--- src/rtl/mmio_arbiter.sv ---
// Two-requester round-robin arbiter and sequencer for the shared single-beat
// MMIO write bus. Each grant produces exactly one mmio_req strobe, then waits
// for mmio_done (or a timeout) and returns a one-cycle completion to the
// winning requester.
`timescale 1ns/1ps
module mmio_arbiter #(
  parameter int TIMEOUT = 15
) (
  input  logic        clock,
  input  logic        reset,
  input  logic        m0_req,
  input  logic [15:0] m0_addr,
  input  logic [7:0]  m0_data,
  output logic        m0_done,
  output logic        m0_err,
  input  logic        m1_req,
  input  logic [15:0] m1_addr,
  input  logic [7:0]  m1_data,
  output logic        m1_done,
  output logic        m1_err,
  output logic [15:0] mmio_addr,
  output logic [7:0]  mmio_data,
  output logic        mmio_req,
  input  logic        mmio_done,
  output logic        grant,
  output logic        busy
);

  typedef enum logic [1:0] {
    S_IDLE     = 2'd0,
    S_ISSUE    = 2'd1,
    S_WAIT     = 2'd2,
    S_COMPLETE = 2'd3
  } state_t;

  // Last WAIT-cycle count value before the transaction is abandoned.
  localparam logic [7:0] C_TO_LAST = 8'(TIMEOUT - 1);

  state_t      r_state;
  logic        r_last_grant;
  logic        r_grant;
  logic        r_err;
  logic [7:0]  r_cnt;
  logic [15:0] r_addr;
  logic [7:0]  r_data;
  logic        w_pick;

  // Requester that wins if IDLE grants this cycle: a lone requester wins,
  // a tie goes to whoever did not win last time.
  always_comb begin
    w_pick = 1'b0;
    if (m0_req && m1_req) begin
      w_pick = ~r_last_grant;
    end else if (m1_req) begin
      w_pick = 1'b1;
    end
  end

  // Transaction sequencer: grant, strobe, wait with timeout, complete.
  always_ff @(posedge clock or negedge reset) begin
    if (!reset) begin
      r_state      <= S_IDLE;
      r_last_grant <= 1'b1;
      r_grant      <= 1'b0;
      r_err        <= 1'b0;
      r_cnt        <= 8'd0;
      r_addr       <= 16'd0;
      r_data       <= 8'd0;
    end else begin
      case (r_state)
        S_IDLE: begin
          if (m0_req || m1_req) begin
            r_grant      <= w_pick;
            r_last_grant <= w_pick;
            r_addr       <= w_pick ? m1_addr : m0_addr;
            r_data       <= w_pick ? m1_data : m0_data;
            r_state      <= S_ISSUE;
          end
        end
        S_ISSUE: begin
          r_cnt <= 8'd0;
          if (mmio_done) begin
            r_err   <= 1'b0;
            r_state <= S_COMPLETE;
          end else begin
            r_state <= S_WAIT;
          end
        end
        S_WAIT: begin
          // A done arriving on the timeout cycle still counts as success.
          if (mmio_done) begin
            r_err   <= 1'b0;
            r_state <= S_COMPLETE;
          end else if (r_cnt == C_TO_LAST) begin
            r_err   <= 1'b1;
            r_state <= S_COMPLETE;
          end else begin
            r_cnt <= r_cnt + 8'd1;
          end
        end
        S_COMPLETE: begin
          r_state <= S_IDLE;
        end
        default: begin
          r_state <= S_IDLE;
        end
      endcase
    end
  end

  // Outputs decode only registered state, so reset clears them at once.
  assign mmio_req  = (r_state == S_ISSUE);
  assign busy      = (r_state != S_IDLE);
  assign grant     = r_grant;
  assign mmio_addr = r_addr;
  assign mmio_data = r_data;
  assign m0_done   = (r_state == S_COMPLETE) && !r_grant;
  assign m1_done   = (r_state == S_COMPLETE) &&  r_grant;
  assign m0_err    = m0_done && r_err;
  assign m1_err    = m1_done && r_err;

endmodule

--- config.mk ---
export PLATFORM = ihp-sg13g2
export DESIGN_NAME = mmio_arbiter
export DESIGN_NICKNAME = d
export VERILOG_FILES = /design/src/rtl/mmio_arbiter.sv
export SDC_FILE = /design/constraint.sdc
export NUM_CORES = 1
export LEC_CHECK = 0
export BUFFER_PORTS_ARGS = -buffer_cell sg13g2_buf_2
export CAP_MARGIN = 30
export CORE_MARGIN = 20
export CORE_UTILIZATION = 45
export CTS_CLUSTER_DIAMETER = 200
export DETAILED_ROUTE_END_ITERATION = 16
export GPL_TIMING_DRIVEN = 0
export MAX_ROUTING_LAYER = Metal4
export PLACE_DENSITY = 0.83
export SYNTH_ARGS = -nofsm -noshare
export SYNTH_HDL_FRONTEND = slang
export SYNTH_SLANG_ARGS = --single-unit
--- constraint.sdc ---
create_clock -name clock -period 2 [get_ports clock]
set_clock_uncertainty 0.15 [all_clocks]
set_input_delay 0.2 -clock clock [delete_from_list [all_inputs] [get_ports clock]]
set_output_delay 0.2 -clock clock [all_outputs]
set_load 0.01 [all_outputs]
## Word-level counts from Yosys, hierarchy flattened

Cells that the tools add are included.

- Equal/unequal tests: 9
- Bitwise logic cells: 1
- Multiplexer cells: 16
- Add/subtract/negate cells: 1
- Reduce and logical (&&, ||, !) cells: 14

Operator list:

| operator | count |
|---|---|
| $mux W8 | 3 |
| $mux W16 | 1 |
| $pmux W8 S2 | 1 |
| $add A8 B1 Y8 const B | 1 |
| $eq A8 B4 Y1 const B | 1 |
| $pmux W2 S4 | 1 |
| $mux W1 | 6 |
| $mux W2 | 3 |
| $ne A2 B2 Y1 const B | 3 |
| $reduce_and A3 Y1 | 2 |
| $logic_and A1 B1 Y1 | 5 |
| $eq A2 B2 Y1 const B | 2 |
| $reduce_and A2 Y1 | 2 |
| $reduce_bool A2 Y1 | 2 |
| $ne A3 B3 Y1 const B | 1 |
| $eq A2 B1 Y1 const B | 1 |
| $logic_not A2 Y1 | 1 |
| $ne A2 B1 Y1 const B | 1 |
| $pmux W1 S2 | 1 |
| $logic_not A1 Y1 | 1 |
| $logic_or A1 B1 Y1 | 1 |
| $not A1 Y1 | 1 |

- Register bits after elaboration: 37
- Output and inout port bits: 31
- Logic and storage cells: 48
- Input bits: 53

## Longest topological paths before layout

Gate-level depths: netlist of the first run.

- Depth after elaboration: 4
- Gate-level depth with buffers: 7
- Mapped depth without buffers: 4

## Worst setup path after synthesis of the first run

OpenSTA, ideal clock, no wires.

- Path type: reg2reg
- Start point: register r_cnt[1]
- End point: register r_cnt[7]
- Path slack: 0.931 ns
- Required time: 1.728 ns
- Buffers on the path: 1
- Cell stages (with the launch flop): 6
- Clock period less this slack: 1.069 ns
- Data arrival time: 0.797 ns
- Library setup time: 0.122 ns
- Cell sequence: dfrbpq_1 buf_8 and4_1 nand3_1 nor3_1 mux2_1

- Word-level cells in the longest chain between the ends: 4
- Elaborated cells on any way between the ends: 7
- Those cells by class: add/sub: 1; eq/ne: 2; mux: 3; reduce/logical: 1

RTL lines:

| what | RTL line | RTL |
|---|---|---|
| start, declared | 43 | `logic [7:0] r_cnt;` |
| start signal, assigned | 98 | `r_cnt <= r_cnt + 8'd1;` |
| $add A8 B1 Y8 | 98 |  |
| $mux W8 | 94 | `end else if (r_cnt == C_TO_LAST) begin` |
| $mux W8 | 91 | `if (mmio_done) begin` |
| $pmux W8 S2 | 70 | `case (r_state)` |

Parallel ways exist; a longest one is shown, timed or not. The select of a mux whose other input is x is not followed.
A chain may end at the register's enable or synchronous reset.

## Worst setup path after layout of the first run

- Start point: register r_state[0]
- End point: output port m0_err

- Word-level cells in the longest chain between the ends: 3

RTL lines:

| what | RTL line | RTL |
|---|---|---|
| start, declared | 39 | `state_t r_state;` |
| start signal, assigned | 62 | `r_state <= S_IDLE;` |
| start signal, assigned | 77 | `r_state <= S_ISSUE;` |
| start signal, assigned | 84 | `r_state <= S_COMPLETE;` |
| $eq A2 B2 Y1 | 117 | `assign m0_done = (r_state == S_COMPLETE) && !r_grant;` |
| $logic_and A1 B1 Y1 | 117 |  |
| $logic_and A1 B1 Y1 | 119 | `assign m0_err = m0_done && r_err;` |
| end, declared | 15 | `output logic m0_err,` |

Every way passes these cells.

==> results.txt, run 1 <==
The overall die area is 0.0162 sq mm. The worst reg-to-reg path cell count is 9. In the routed design, unresolved DRC markers number 0. The critical path in this run is classified as reg2out.

The data required time of the critical path is 1650 ps. The relative slew slack is 0.908. The worst hold path begins at m0_data[2]. The data arrival time of the worst path came out at 1270 ps.

Of the total power, registers draw 0.546. The leakage dissipation came out at 202 nW. Row generation in the floorplan step produced 22 rows. The count of vias placed by the detailed router is approximately 1800.

The worst hold margin is 25.4 ps. The total CTS buffers is 9. The H-tree depth came out at 3. STA classifies the critical path endpoint as a primary output. The path with the worst hold slack has its endpoint at mmio_data[2]. In the layout the commonest cells are sg13g2_buf_2, sg13g2_nand2_1, sg13g2_dfrbpq_1. The final setup violation count is 0. The number of global-route vias before repair is 1829. The time the final worst path needs with I/O delays and setup came out at 1620 ps. The worst IR drop on VDD is between 0.006 and 0.007 V. The average wire per standard cell is between 20 and 30 um. The setup check on the worst reg-to-reg path leaves a slack of about 500 ps. The CTS tree is done. The quantity of I/O buffers inserted on ports is 83.

The tightest min-delay check is of the in2reg type. The minimum setup slack in the final design came out at 381 ps. The post-route core utilization is 0.614. The synthesized netlist occupies a cell area of 0.00342 sq mm. The setup slack after placement came out at 503 ps. Global routing finished with a remaining overflow of 0.

The count of synthesis-stage warnings from yosys came out at 1. Across the run, the number of max-cap violations was 0. The floorplan die width came out at 127 um. The inserted tap cell count is 0.

Hold repair after CTS inserted 0 buffers. The combinational fraction of design power is 0.330. The cell sitting at the root of the clock tree is a sg13g2_buf_4. The clock tree buffer depth is 2. The number of max-fanout violations in the final report is 0. The startpoint identified for the worst register-to-register timing path is r_state[0].

The total power draw is 0.00273 W. The transition time at the pin with the least slew margin is 230 ps. The switching component of the power came out at 0.000725 W. The first detailed-routing pass ran for 4 iterations. The average vias per placed instance came out at 5.69. The number of clock sinks came out at 37.

The global-route wire length before repair is 12.1 mm. The max-slew violation count came out at 0. The clock reaches the later pin of the worst-skew pair after between 200 and 250 ps.

The core area came out at 0.00722 sq mm. The detail route stage leaves a number of antenna-violating nets equal to 0. In this run, distinct cell masters in the synthesized netlist total 29. The total count of hold-check failures in the final report came to 0. The fraction of layout instances using a drive strength above 1 is 0.355. The count of nets after finishing is 362. The share of total power dissipated in the clock network is 0.123. 84 I/O pins were placed.

The estimated wirelength of the detail-placed design came out at 6.51 mm. The portion of the post-synthesis area used by sequential elements is 0.530. Leaving out fill and tap cells, the most frequent cell in the layout is sg13g2_buf_2. The final cycle utilization of the critical path is 0.809. Counting every net in the synthesized netlist gives 252. The biggest fanout along the worst timing path is 8. The switching portion of total power is 0.266. The final-layout setup total negative slack is 0 ps.

In this run, post-CTS repair resized a total of 0 instances. In this run the post-CTS setup repair buffer count came out at 0. Entering global routing, the biggest net connects 9 pins.

Cell internal power was estimated by the tool at approximately 0.0020 W. STA classifies the critical path startpoint as a register. Across every metal layer, demand over resource in global routing totals 0.0956. The initial core utilization came out at 0.473. The register clock-pin slew on the reported worst setup and hold paths is 40 ps. The instance count along the most critical hold path is 3. The mean post-synth cell area is 17.2 sq um. The congestion estimate from routability-driven global placement came to 0.707. In this run, synthesis produced a sequential element count of 37. The number of antenna cells inserted came out at 0. The power density normalized to cell area came out at 615 mW/mm^2. The endpoint of the most critical register-to-register path is mmio_addr[8]. The flow ran to the end, and the final reports show no timing, DRC or antenna violations. The achievable frequency came out at 618 MHz. The final layout contains routed wiring with a total length of 7.95 mm. The number of antenna violations at the first check in global routing was 0. The violation count after the first detailed-routing iteration came out at 72.

The area added between synthesis and finish is 29.7%. Setup repair after global routing left no endpoint under its margin. After technology mapping, the gate count stands at 199. The die is approximately 130 um tall.
state kept, by name (all words and copies together), names as in the netlist:
register      count
r_last_grant      1
mmio_data         8
r_cnt             8
r_state           2
grant             1
r_err             1
mmio_addr        16
critical path, cell delays in order, from the launching register on:
cell	delay, ps
sg13g2_dfrbpq_1	180
sg13g2_buf_4	80
sg13g2_buf_1	160
sg13g2_buf_1	140
sg13g2_buf_1	180
sg13g2_nand3_1	140
sg13g2_nor2_1	80
sg13g2_buf_2	100
per-layer routing:
layer / up-vias / track usage / wire, um
Metal1: 948 / - / -
Metal2: 797 / 0.176 / 4420
Metal3: 20 / 0.107 / 3490
Metal4: 0 / 0 / 41
Metal5: - / - / 0
cell usage after synthesis:
cell	number	area [sq um]
sg13g2_a21oi_1	3	27.2
sg13g2_and2_1	1	9.07
sg13g2_nor2_1	8	58.1
sg13g2_mux2_1	2	36.3
sg13g2_nand3_1	5	45.4
sg13g2_nand2b_1	2	18.1
sg13g2_a22oi_1	25	271
sg13g2_nor3_1	3	27.2
sg13g2_nor2_2	2	21.8
sg13g2_o21ai_1	3	27.2
sg13g2_nand2b_2	1	14.5
sg13g2_nor2b_2	3	38.1
sg13g2_xor2_1	2	29.0
sg13g2_buf_2	3	27.2
sg13g2_a221oi_1	4	58.1
sg13g2_nor2b_1	1	9.07
sg13g2_dfrbpq_1	37	1810
sg13g2_buf_8	6	142
sg13g2_inv_1	8	43.5
sg13g2_a21o_1	3	38.1
sg13g2_and3_1	4	50.8
sg13g2_buf_1	1	7.26
sg13g2_or3_1	3	38.1
sg13g2_and4_1	2	29.0
sg13g2_nand3b_1	2	25.4
sg13g2_buf_4	3	43.5
sg13g2_nand2_1	56	406
sg13g2_nor4_1	5	54.4
sg13g2_nand4_1	1	10.9
logic make-up after synthesis:
group	Yosys count	synth area share
buf+inv	21	0.0769
simple gates	99	0.250
xor+xnor	2	0.00849
compound gates	38	0.123
flops	37	0.530
mux	2	0.0106
worst max path at each step:
stage | start | cells after the start | slack [ps] | endpoint
floorplan | r_cnt[1] | 5 | 930 | r_cnt[7]
global placement | r_state[1] | 4 | 840 | r_cnt[7]
detailed placement | r_state[0] | 9 | 500 | mmio_addr[8]
CTS | r_state[0] | 7 | 380 | m0_err
global route | r_state[0] | 7 | 250 | m0_err
finish | r_state[0] | 7 | 380 | m0_err
layout make-up:
class / count / area, sq um
clock buffer: 9 / 131
clock inverter: 3 / 16.3
multi-input combinational: 141 / 1340
inverter: 8 / 43.5
buffer: 13 / 220
timing repair buffer: 99 / 869
sequential: 37 / 1810
fill: 390 / 2790
power by group through the flow:
stage	sequential (W)	clock (W)	combinational, W
global route	0.00151	0.000365	0.000996
finish	0.00149	0.000336	0.000901
CTS	0.00149	0.000343	0.000911
floorplan	0.00154	0	0.000473
global placement	0.00150	0	0.000854
detailed placement	0.00150	0	0.000915
through the flow:
| step | cells | cell area (sq um) |
|---|---|---|
| finish | 310 | 4440 |
| global route | 310 | 4440 |
| CTS | 310 | 4440 |
| detailed placement | 298 | 4290 |
| global placement | 282 | 4170 |
| floorplan | 199 | 3420 |
Note: power is estimated with default switching activity, not from simulation.
==> inputs of run 2 (changes only) <==
==> constraint.sdc (replaced) <==
create_clock -name clock -period 1.6 [get_ports clock]
set_clock_uncertainty 0.15 [all_clocks]
set_input_delay 0.16 -clock clock [delete_from_list [all_inputs] [get_ports clock]]
set_output_delay 0.16 -clock clock [all_outputs]
set_load 0.01 [all_outputs]
==> run 2 against run 1 <==
  * Critical path depth increased by 1
  * Wire length increased by 22%
  * Non-clock buffer count increased by 44
  * Utilization increased by 9.6 points
  * Combinational power increased by 40%
  * Sequential share of layout area decreased by 5.5 points
==> results.txt, run 2 (synthesized netlist as in run 1, its figures left out) <==
The register clock-pin slew on the reported worst setup and hold paths came out at 40 ps (about the same). The sum of routed wire length over all layers is 9.67 mm (was 7.95 mm). The setup slack after placement came out at 103 ps (was 503 ps).

The flip-flop count of the largest register, all copies and words added is 16 (unchanged). The final routed DRC violation total came to 0 (unchanged). The initial core utilization was 0.473 (unchanged).

The total internal power is 0.00259 W (was 0.00200 W). The H-tree depth is 3 (unchanged). The data required time of the critical path is 1560 ps (was 1650 ps).

The power density normalized to cell area was 691 mW/mm^2 (was 615 mW/mm^2). The leakage dissipation is 177 nW (was 202 nW). The number of clock sinks came out at 37 (unchanged).

The global-route wire length before repair is 14.7 mm (was 12.1 mm). The final cycle utilization of the critical path is 0.942. The maximum number of pins on one net before global-route repair is 9 (unchanged). The max-cap violation count was 0 (unchanged). The total grt overflow came to 0 (unchanged). Outcome: finished clean (unchanged). The class of the tightest hold or removal check is in2reg (unchanged).

The quantity of I/O buffers inserted on ports came out at 83 (unchanged). The root buffer selected by CTS is sg13g2_buf_4 (unchanged). The total number of placement rows came to 22 (unchanged).

The average wire per standard cell is 27.3 um (was 25.6 um). The clock tree buffer depth is 2 (unchanged). The number of max-fanout violations in the final report is 0 (unchanged). The portion of total power attributed to sequential cells came out at 0.527 (was 0.546). The estimated wirelength of the detail-placed design came out at 6.51 mm (unchanged). The count of vias placed by the detailed router was 2052 (was 1765). The core area was 0.00722 sq mm (unchanged). The number of global-route vias before repair is 2064 (was 1829). The number of antenna cells inserted was 0 (unchanged). The final-layout setup total negative slack came out at 0 ps (unchanged). The floorplan die width came out at 127 um (unchanged).

The top-level port count was 84 (unchanged). The busiest metal layer after global routing is Metal2 (unchanged). The launching instance or port of the critical path is r_state[0] (unchanged).

RSZ-0062 raised after global routing: no (unchanged). The inserted tap cell count was 0 (unchanged). The weighted congestion reported at the end of routability-driven placement came out at 0.707 (unchanged).

The origin of the worst min-delay path was m1_data[4] (was m0_data[2]). The post-route core utilization came out at 0.710 (was 0.614). Top library cells by usage in the layout, fill and taps aside: sg13g2_buf_2, sg13g2_nand2_1, sg13g2_dlygate4sd3_1 (was sg13g2_buf_2, sg13g2_nand2_1, sg13g2_dfrbpq_1). The total count of hold-check failures in the final report came out at 0 (unchanged). The max-slew violation count is 0 (unchanged). The worst setup path category is reg2reg (was reg2out).

The clock insertion delay at the later pin of the skew report is 220 ps (about the same). The minimum setup slack in the final design came out at 93.1 ps (was 381 ps). The worst IR drop on VDD came out at 0.00847 V (was 0.00672 V). The number of search-and-repair iterations in the first detailed-routing pass came to 4 (unchanged). The startpoint type of the worst setup path is a register (unchanged). The data arrival time of the worst path came out at 1460 ps (was 1270 ps).

The violation count after the first detailed-routing iteration is 106 (was 72). The CTS tree is done (unchanged). The Metal3 track demand over resource in global routing came out at 0.114 (was 0.107). The total CTS buffers is 9 (unchanged).

The number of antenna-violating nets in the routed design is 0 (unchanged). The number of antenna violations at the first check in global routing came out at 0 (unchanged). The die boundary height came out at 127 um (unchanged). The time the final worst path needs with I/O delays and setup came out at approximately 1500 ps. The fraction of layout instances using a drive strength above 1 is 0.316 (was 0.355).

The switching component of the power is 0.000956 W (was 0.000725 W). The critical path endpoint category is a register (was primary output). The count of nets after finishing came to 406 (was 362). The biggest fanout along the worst timing path is 8 (unchanged). The switching portion of total power came out at 0.270 (was 0.266). The final cell count without fillers is 354 (was 310). The launching point of the worst reg2reg path was r_state[0] (unchanged). The Metal2 global-route usage is 0.232 (was 0.176). The combinational fraction of design power came out at 0.354 (was 0.330). The final setup violation count came out at 0 (unchanged).

The clock power share is 0.119 (was 0.123). The transition time at the pin with the least slew margin is 227 ps (was 230 ps). The achievable frequency is 664 MHz.

The most common cell after layout, fill and taps aside was sg13g2_buf_2 (unchanged). The relative slew slack came out at 0.909 (was 0.908). The average vias per placed instance is 5.80 (was 5.69). The Metal4 capacity usage during global routing is 0.00414 (was 0). The overall routing resource usage was 0.116 (was 0.0956). The area added between synthesis and finish is 50.0% (was 29.7%). The cell count after placement is 298 (unchanged).

The overall die area is 0.0162 sq mm (unchanged).
run 2: worst paths after layout:
| check | slack (ps) | cells after the start | endpoint |
|---|---|---|---|
| max | 90 | 8 | mmio_data[1] |
| min | 0.8 | 3 | mmio_data[4] |
| max reg2reg | 90 | 8 | mmio_data[1] |
| min reg2reg | 130 | 2 | mmio_addr[15] |
| max in group asynchronous | 630 | 4 | mmio_addr[8] |
| min in group asynchronous | 90 | 2 | r_cnt[7] |
run 2: repair_timing:
| action | 4_1_cts | 5_1_grt |
|---|---|---|
| hold endpoints to repair | 23 | 1 |
| hold buffers | 41 | 1 |
| endpoints found under the setup margin | 0 | 16 |
| gates resized for setup | 0 | 2 |
| setup buffers | 0 | 3 |
run 2: cell type report:
class | count | area, sq um
fillers | 328 | 2090
plain buffers | 13 | 220
clock inverters | 3 | 16.3
repair buffers | 143 | 1560
multi-input cells | 141 | 1340
flip-flops and latches | 37 | 1810
inverters | 8 | 43.5
clock buffers | 9 | 131
run 2: per-stage QoR:
step | hold WS, ps | cell area (sq um) | power (W)
final | 0.817 | 5130 | 0.00355
after global routing | 3.74 | 5130 | 0.00373
after CTS | 0.334 | 5110 | 0.00352
after detailed placement | 123 | 4290 | 0.00302
after global placement | 119 | 4170 | 0.00294
after floorplan | 107 | 3420 | 0.00251
run 2: metal layers:
metal | vias up | routed length [um]
Metal1 | 1034 | -
Metal2 | 947 | 5500
Metal3 | 71 | 3790
Metal4 | 0 | 381
Metal5 | - | 0
run 2: power groups by stage:
stage / registers (W) / clock network, W / logic, W
global route: 0.00189 / 0.000457 / 0.00138
finish: 0.00187 / 0.000423 / 0.00126
floorplan: 0.00192 / 0 / 0.000592
CTS: 0.00187 / 0.000429 / 0.00122
global placement: 0.00187 / 0 / 0.00107
detailed placement: 0.00188 / 0 / 0.00114
run 2: worst max-delay path, cell delays in order, from the launching register on:
cell and delay, ps:
sg13g2_dfrbpq_1 170, sg13g2_buf_4 70, sg13g2_buf_2 110, sg13g2_nor2_2 110, sg13g2_and3_1 150, sg13g2_buf_4 120, sg13g2_a22oi_1 80, sg13g2_dlygate4sd3_1 390
sg13g2_nand2_1 40
==> inputs of run 3 (changes only) <==
--- a/config.mk
+++ b/config.mk
@@ -5,6 +5,7 @@
 export SDC_FILE = /design/constraint.sdc
 export NUM_CORES = 1
 export LEC_CHECK = 0
+export ABC_AREA = 1
 export BUFFER_PORTS_ARGS = -buffer_cell sg13g2_buf_2
 export CAP_MARGIN = 30
 export CORE_MARGIN = 20
@@ -13,7 +14,7 @@
 export DETAILED_ROUTE_END_ITERATION = 16
 export GPL_TIMING_DRIVEN = 0
 export MAX_ROUTING_LAYER = Metal4
-export PLACE_DENSITY = 0.83
+export PLACE_DENSITY = 0.84
 export SYNTH_ARGS = -nofsm -noshare
 export SYNTH_HDL_FRONTEND = slang
 export SYNTH_SLANG_ARGS = --single-unit
==> run 3 against run 2 <==
  * Fmax increased by 1.2%
  * Largest cell class unchanged
  * Final cell count increased by 2.0%
  * Critical path type unchanged
  * Die area shrank 3.4%
  * Largest power group unchanged
==> results.txt, run 3 <==
The estimated wirelength of the detail-placed design is 6.36 mm (was 6.51 mm). The total power draw came to 0.00354 W (was 0.00355 W). The count of vias placed by the detailed router is 1936 (was 2052).

The average vias per placed instance came out at 5.36 (was 5.80). The mean post-synth cell area came out at 15.9 sq um (was 17.2 sq um). The flip-flop count of the largest register, all copies and words added is 16 (unchanged). The CTS tree is done (unchanged). The number of search-and-repair iterations in the first detailed-routing pass is 4 (unchanged).

The data required time of the critical path came out at 1550 ps (was 1560 ps). The number of antenna-violating nets in the routed design came out at 0 (unchanged). The transition time at the pin with the least slew margin is 232 ps (was 227 ps). The quantity of I/O buffers inserted on ports came out at 83 (unchanged). The worst hold margin came out at 10.0 ps (was 0.817 ps). Synth area leaders: sg13g2_dfrbpq_1, sg13g2_nand2_1, sg13g2_o21ai_1 (was sg13g2_dfrbpq_1, sg13g2_nand2_1, sg13g2_a22oi_1). The leakage dissipation came out at 154 nW (was 177 nW). The area of the mapped netlist came out at 0.00325 sq mm (was 0.00342 sq mm). The most common cell after layout, fill and taps aside is sg13g2_buf_2 (unchanged). The die boundary height is 125 um (was 127 um).

The library cell occupying the most area in the post-synthesis netlist was sg13g2_dfrbpq_1 (unchanged). The time the final worst path needs with I/O delays and setup came out at 1490 ps (was 1510 ps). The power density normalized to cell area is 708 mW/mm^2 (was 691 mW/mm^2). The relative slew slack came out at 0.907 (was 0.909).

The most instantiated flip-flop cell in the synthesis netlist is sg13g2_dfrbpq_1 (unchanged). The average wire per standard cell is 24.9 um (was 27.3 um). The floorplan die width is 125 um (was 127 um).

The kind of cell adding the most delay to the critical path was buffers and inverters (unchanged). The most common cell in the synthesized netlist is sg13g2_nand2_1 (unchanged). The overall die area came to 0.0156 sq mm (was 0.0162 sq mm).

The final setup violation count is 0 (unchanged). The worst IR drop on VDD came out at 0.00766 V (was 0.00847 V). The critical path's largest stage delay is 380 ps (was 390 ps).

The setup slack after placement came to 113 ps (was 103 ps). The count of synthesis-stage warnings from yosys came out at 1 (unchanged). The initial core utilization came out at 0.485 (was 0.473).

Cells along the critical path: nor2_2, o21ai_1, buf_4, buf_2, nor2_2, inv_2, o21ai_1, dlygate4sd3_1 (was buf_4, buf_2, nor2_2, and3_1, buf_4, a22oi_1, dlygate4sd3_1, nand2_1). The violation count after the first detailed-routing iteration came out at 135 (was 106). The total count of hold-check failures in the final report came out at 0 (unchanged). The H-tree depth came out at 3 (unchanged).

The achievable frequency was 672 MHz (was 664 MHz). The number of antenna violations at the first check in global routing is 0 (unchanged). The number of global-route vias before repair came to 2043 (was 2064).

The sum of routed wire length over all layers came out at 9.00 mm (was 9.67 mm). The startpoint type of the worst setup path is a register (unchanged). The root buffer selected by CTS is sg13g2_buf_4 (unchanged). The top-level port count came out at 84 (unchanged). The count of nets after finishing is 413 (was 406).

The cell count after synthesis is 205 (was 199). The clock tree buffer depth is 2 (unchanged). The biggest fanout along the worst timing path was 8 (unchanged). The maximum number of pins on one net before global-route repair is 9 (unchanged). The minimum setup slack in the final design came out at 111 ps (was 93.1 ps). The data arrival time of the worst path came to 1440 ps (was 1460 ps). The inserted tap cell count is 0 (unchanged). The register clock-pin slew on the reported worst setup and hold paths is 40 ps (about the same). The weighted congestion reported at the end of routability-driven placement is 0.694 (was 0.707).

The area share of the largest cell type after synthesis came out at 0.558 (was 0.530). The final cell count without fillers came to 361 (was 354). The fraction of layout instances using a drive strength above 1 was 0.335 (was 0.316).

The cell count after placement came out at 301 (was 298). The global-route wire length before repair is 13.7 mm (was 14.7 mm). The core area came out at 0.00671 sq mm (was 0.00722 sq mm). The flop and latch count out of synthesis was 37 (unchanged).

The number of clock sinks is 37 (unchanged). The number of distinct standard cells referenced by the synthesized netlist is 23 (was 29). The total grt overflow came out at 0 (unchanged). Outcome: finished clean (unchanged). The final routed DRC violation total came out at 0 (unchanged). The buffers plus inverters on the worst setup path came out at 4 (unchanged). The number of antenna cells inserted came out at 0 (unchanged). The class of the tightest hold or removal check was in2reg (unchanged). The critical path endpoint category is a register (unchanged). The total number of placement rows is 21 (was 22). The area added between synthesis and finish came out at 53.9% (was 50.0%). Top cell types by occurrence after synthesis: sg13g2_nand2_1, sg13g2_dfrbpq_1, sg13g2_inv_1 (was sg13g2_nand2_1, sg13g2_dfrbpq_1, sg13g2_a22oi_1).

The cell at the slowest stage of the critical path is sg13g2_dlygate4sd3_1 (unchanged). Top library cells by usage in the layout, fill and taps aside: sg13g2_buf_2, sg13g2_dlygate4sd3_1, sg13g2_nand2_1 (was sg13g2_buf_2, sg13g2_nand2_1, sg13g2_dlygate4sd3_1). The worst setup path category was reg2reg (unchanged).

The max-slew violation count came out at 0 (unchanged). The portion of the post-synthesis area used by sequential elements is 0.558 (was 0.530). The total CTS buffers is 9 (unchanged). The clock insertion delay at the later pin of the skew report is 220 ps (about the same). The number of max-fanout violations in the final report came out at 0 (unchanged).

The synthesized netlist net count came out at 258 (was 252). The number of fillers in the final layout is 278 (was 328). The max-cap violation count is 0 (unchanged).

The final cycle utilization of the critical path is 0.931 (was 0.942). The overall routing resource usage is 0.112 (was 0.116).
## run 3: cell count changes in the layout (fill, tap and decap cells not counted), sizes merged, moves of 9 or more
cell   delta
nand3    +10
a22oi    -12
o21ai    +20
buf       -9
inv      +22
nand2     -9
## run 3: what timing repair did
action | 4_1_cts | 5_1_grt
endpoints found under the hold margin | 24 | 1
hold buffers | 44 | 1
setup endpoints to repair | 0 | 11
resized for setup | 0 | 1
setup buffers | 0 | 3
## run 3: area by class of cell
cell class                      instances  area [sq um]  area share
Clock inverter                          3          16.3     0.00326
Inverter                               30           181      0.0363
Timing Repair Buffer                  144          1610       0.321
Clock buffer                            9           131      0.0261
Sequential cell                        37          1810       0.362
Buffer                                  7          68.9      0.0138
Multi-Input combinational cell        131          1190       0.237
## run 3: through the flow
step	TNS (ps)	util	cell area (sq um)
2_1_floorplan	0	-	3250
3_3_place_gp	0	0.597	4000
3_5_place_dp	0	0.611	4100
4_1_cts	0	0.740	4960
5_1_grt	-10.5	0.746	5000
6_report	0	0.746	5000
## run 3: worst reg2reg max path, stage by stage, from the launching register on
cell	delay [ps]
sg13g2_dfrbpq_1	230
sg13g2_nor2_2	80
sg13g2_o21ai_1	60
sg13g2_buf_4	80
sg13g2_buf_2	130
sg13g2_nor2_2	110
sg13g2_inv_2	70
sg13g2_o21ai_1	90
sg13g2_dlygate4sd3_1	380
## run 3: cell families after synthesis
group | share of synthesized area
AOI/OAI and AO/OA | 0.129
DFF | 0.558
buffers and inverters | 0.0770
and+or+nand+nor | 0.236
## run 3: power breakdown
part           switching [W]  internal [W]
Sequential          0.000148       0.00178
Clock               0.000210      0.000212
Combinational       0.000614      0.000576
## run 3: path summary, 6_finish.rpt
kind | startpoint | endpoint | slack (ps) | cells after the start
worst max-delay path | r_state[1] | mmio_data[0] | 110 | 8
worst min-delay path | m1_data[5] | mmio_data[5] | 10 | 3
worst max register to register | r_state[1] | mmio_data[0] | 110 | 8
worst min register to register | r_err | r_err | 160 | 2
max in group asynchronous | reset | mmio_addr[15] | 610 | 4
min in group asynchronous | reset | r_state[1] | 140 | 2
## run 3: routing by layer
metal	global-route usage	vias to the layer above	share of wire	wire length, um
Metal1	-	1003	-	-
Metal2	0.214	886	0.56	5000
Metal3	0.117	47	0.41	3720
Metal4	0.00270	0	0.031	281
Metal5	-	-	0	0
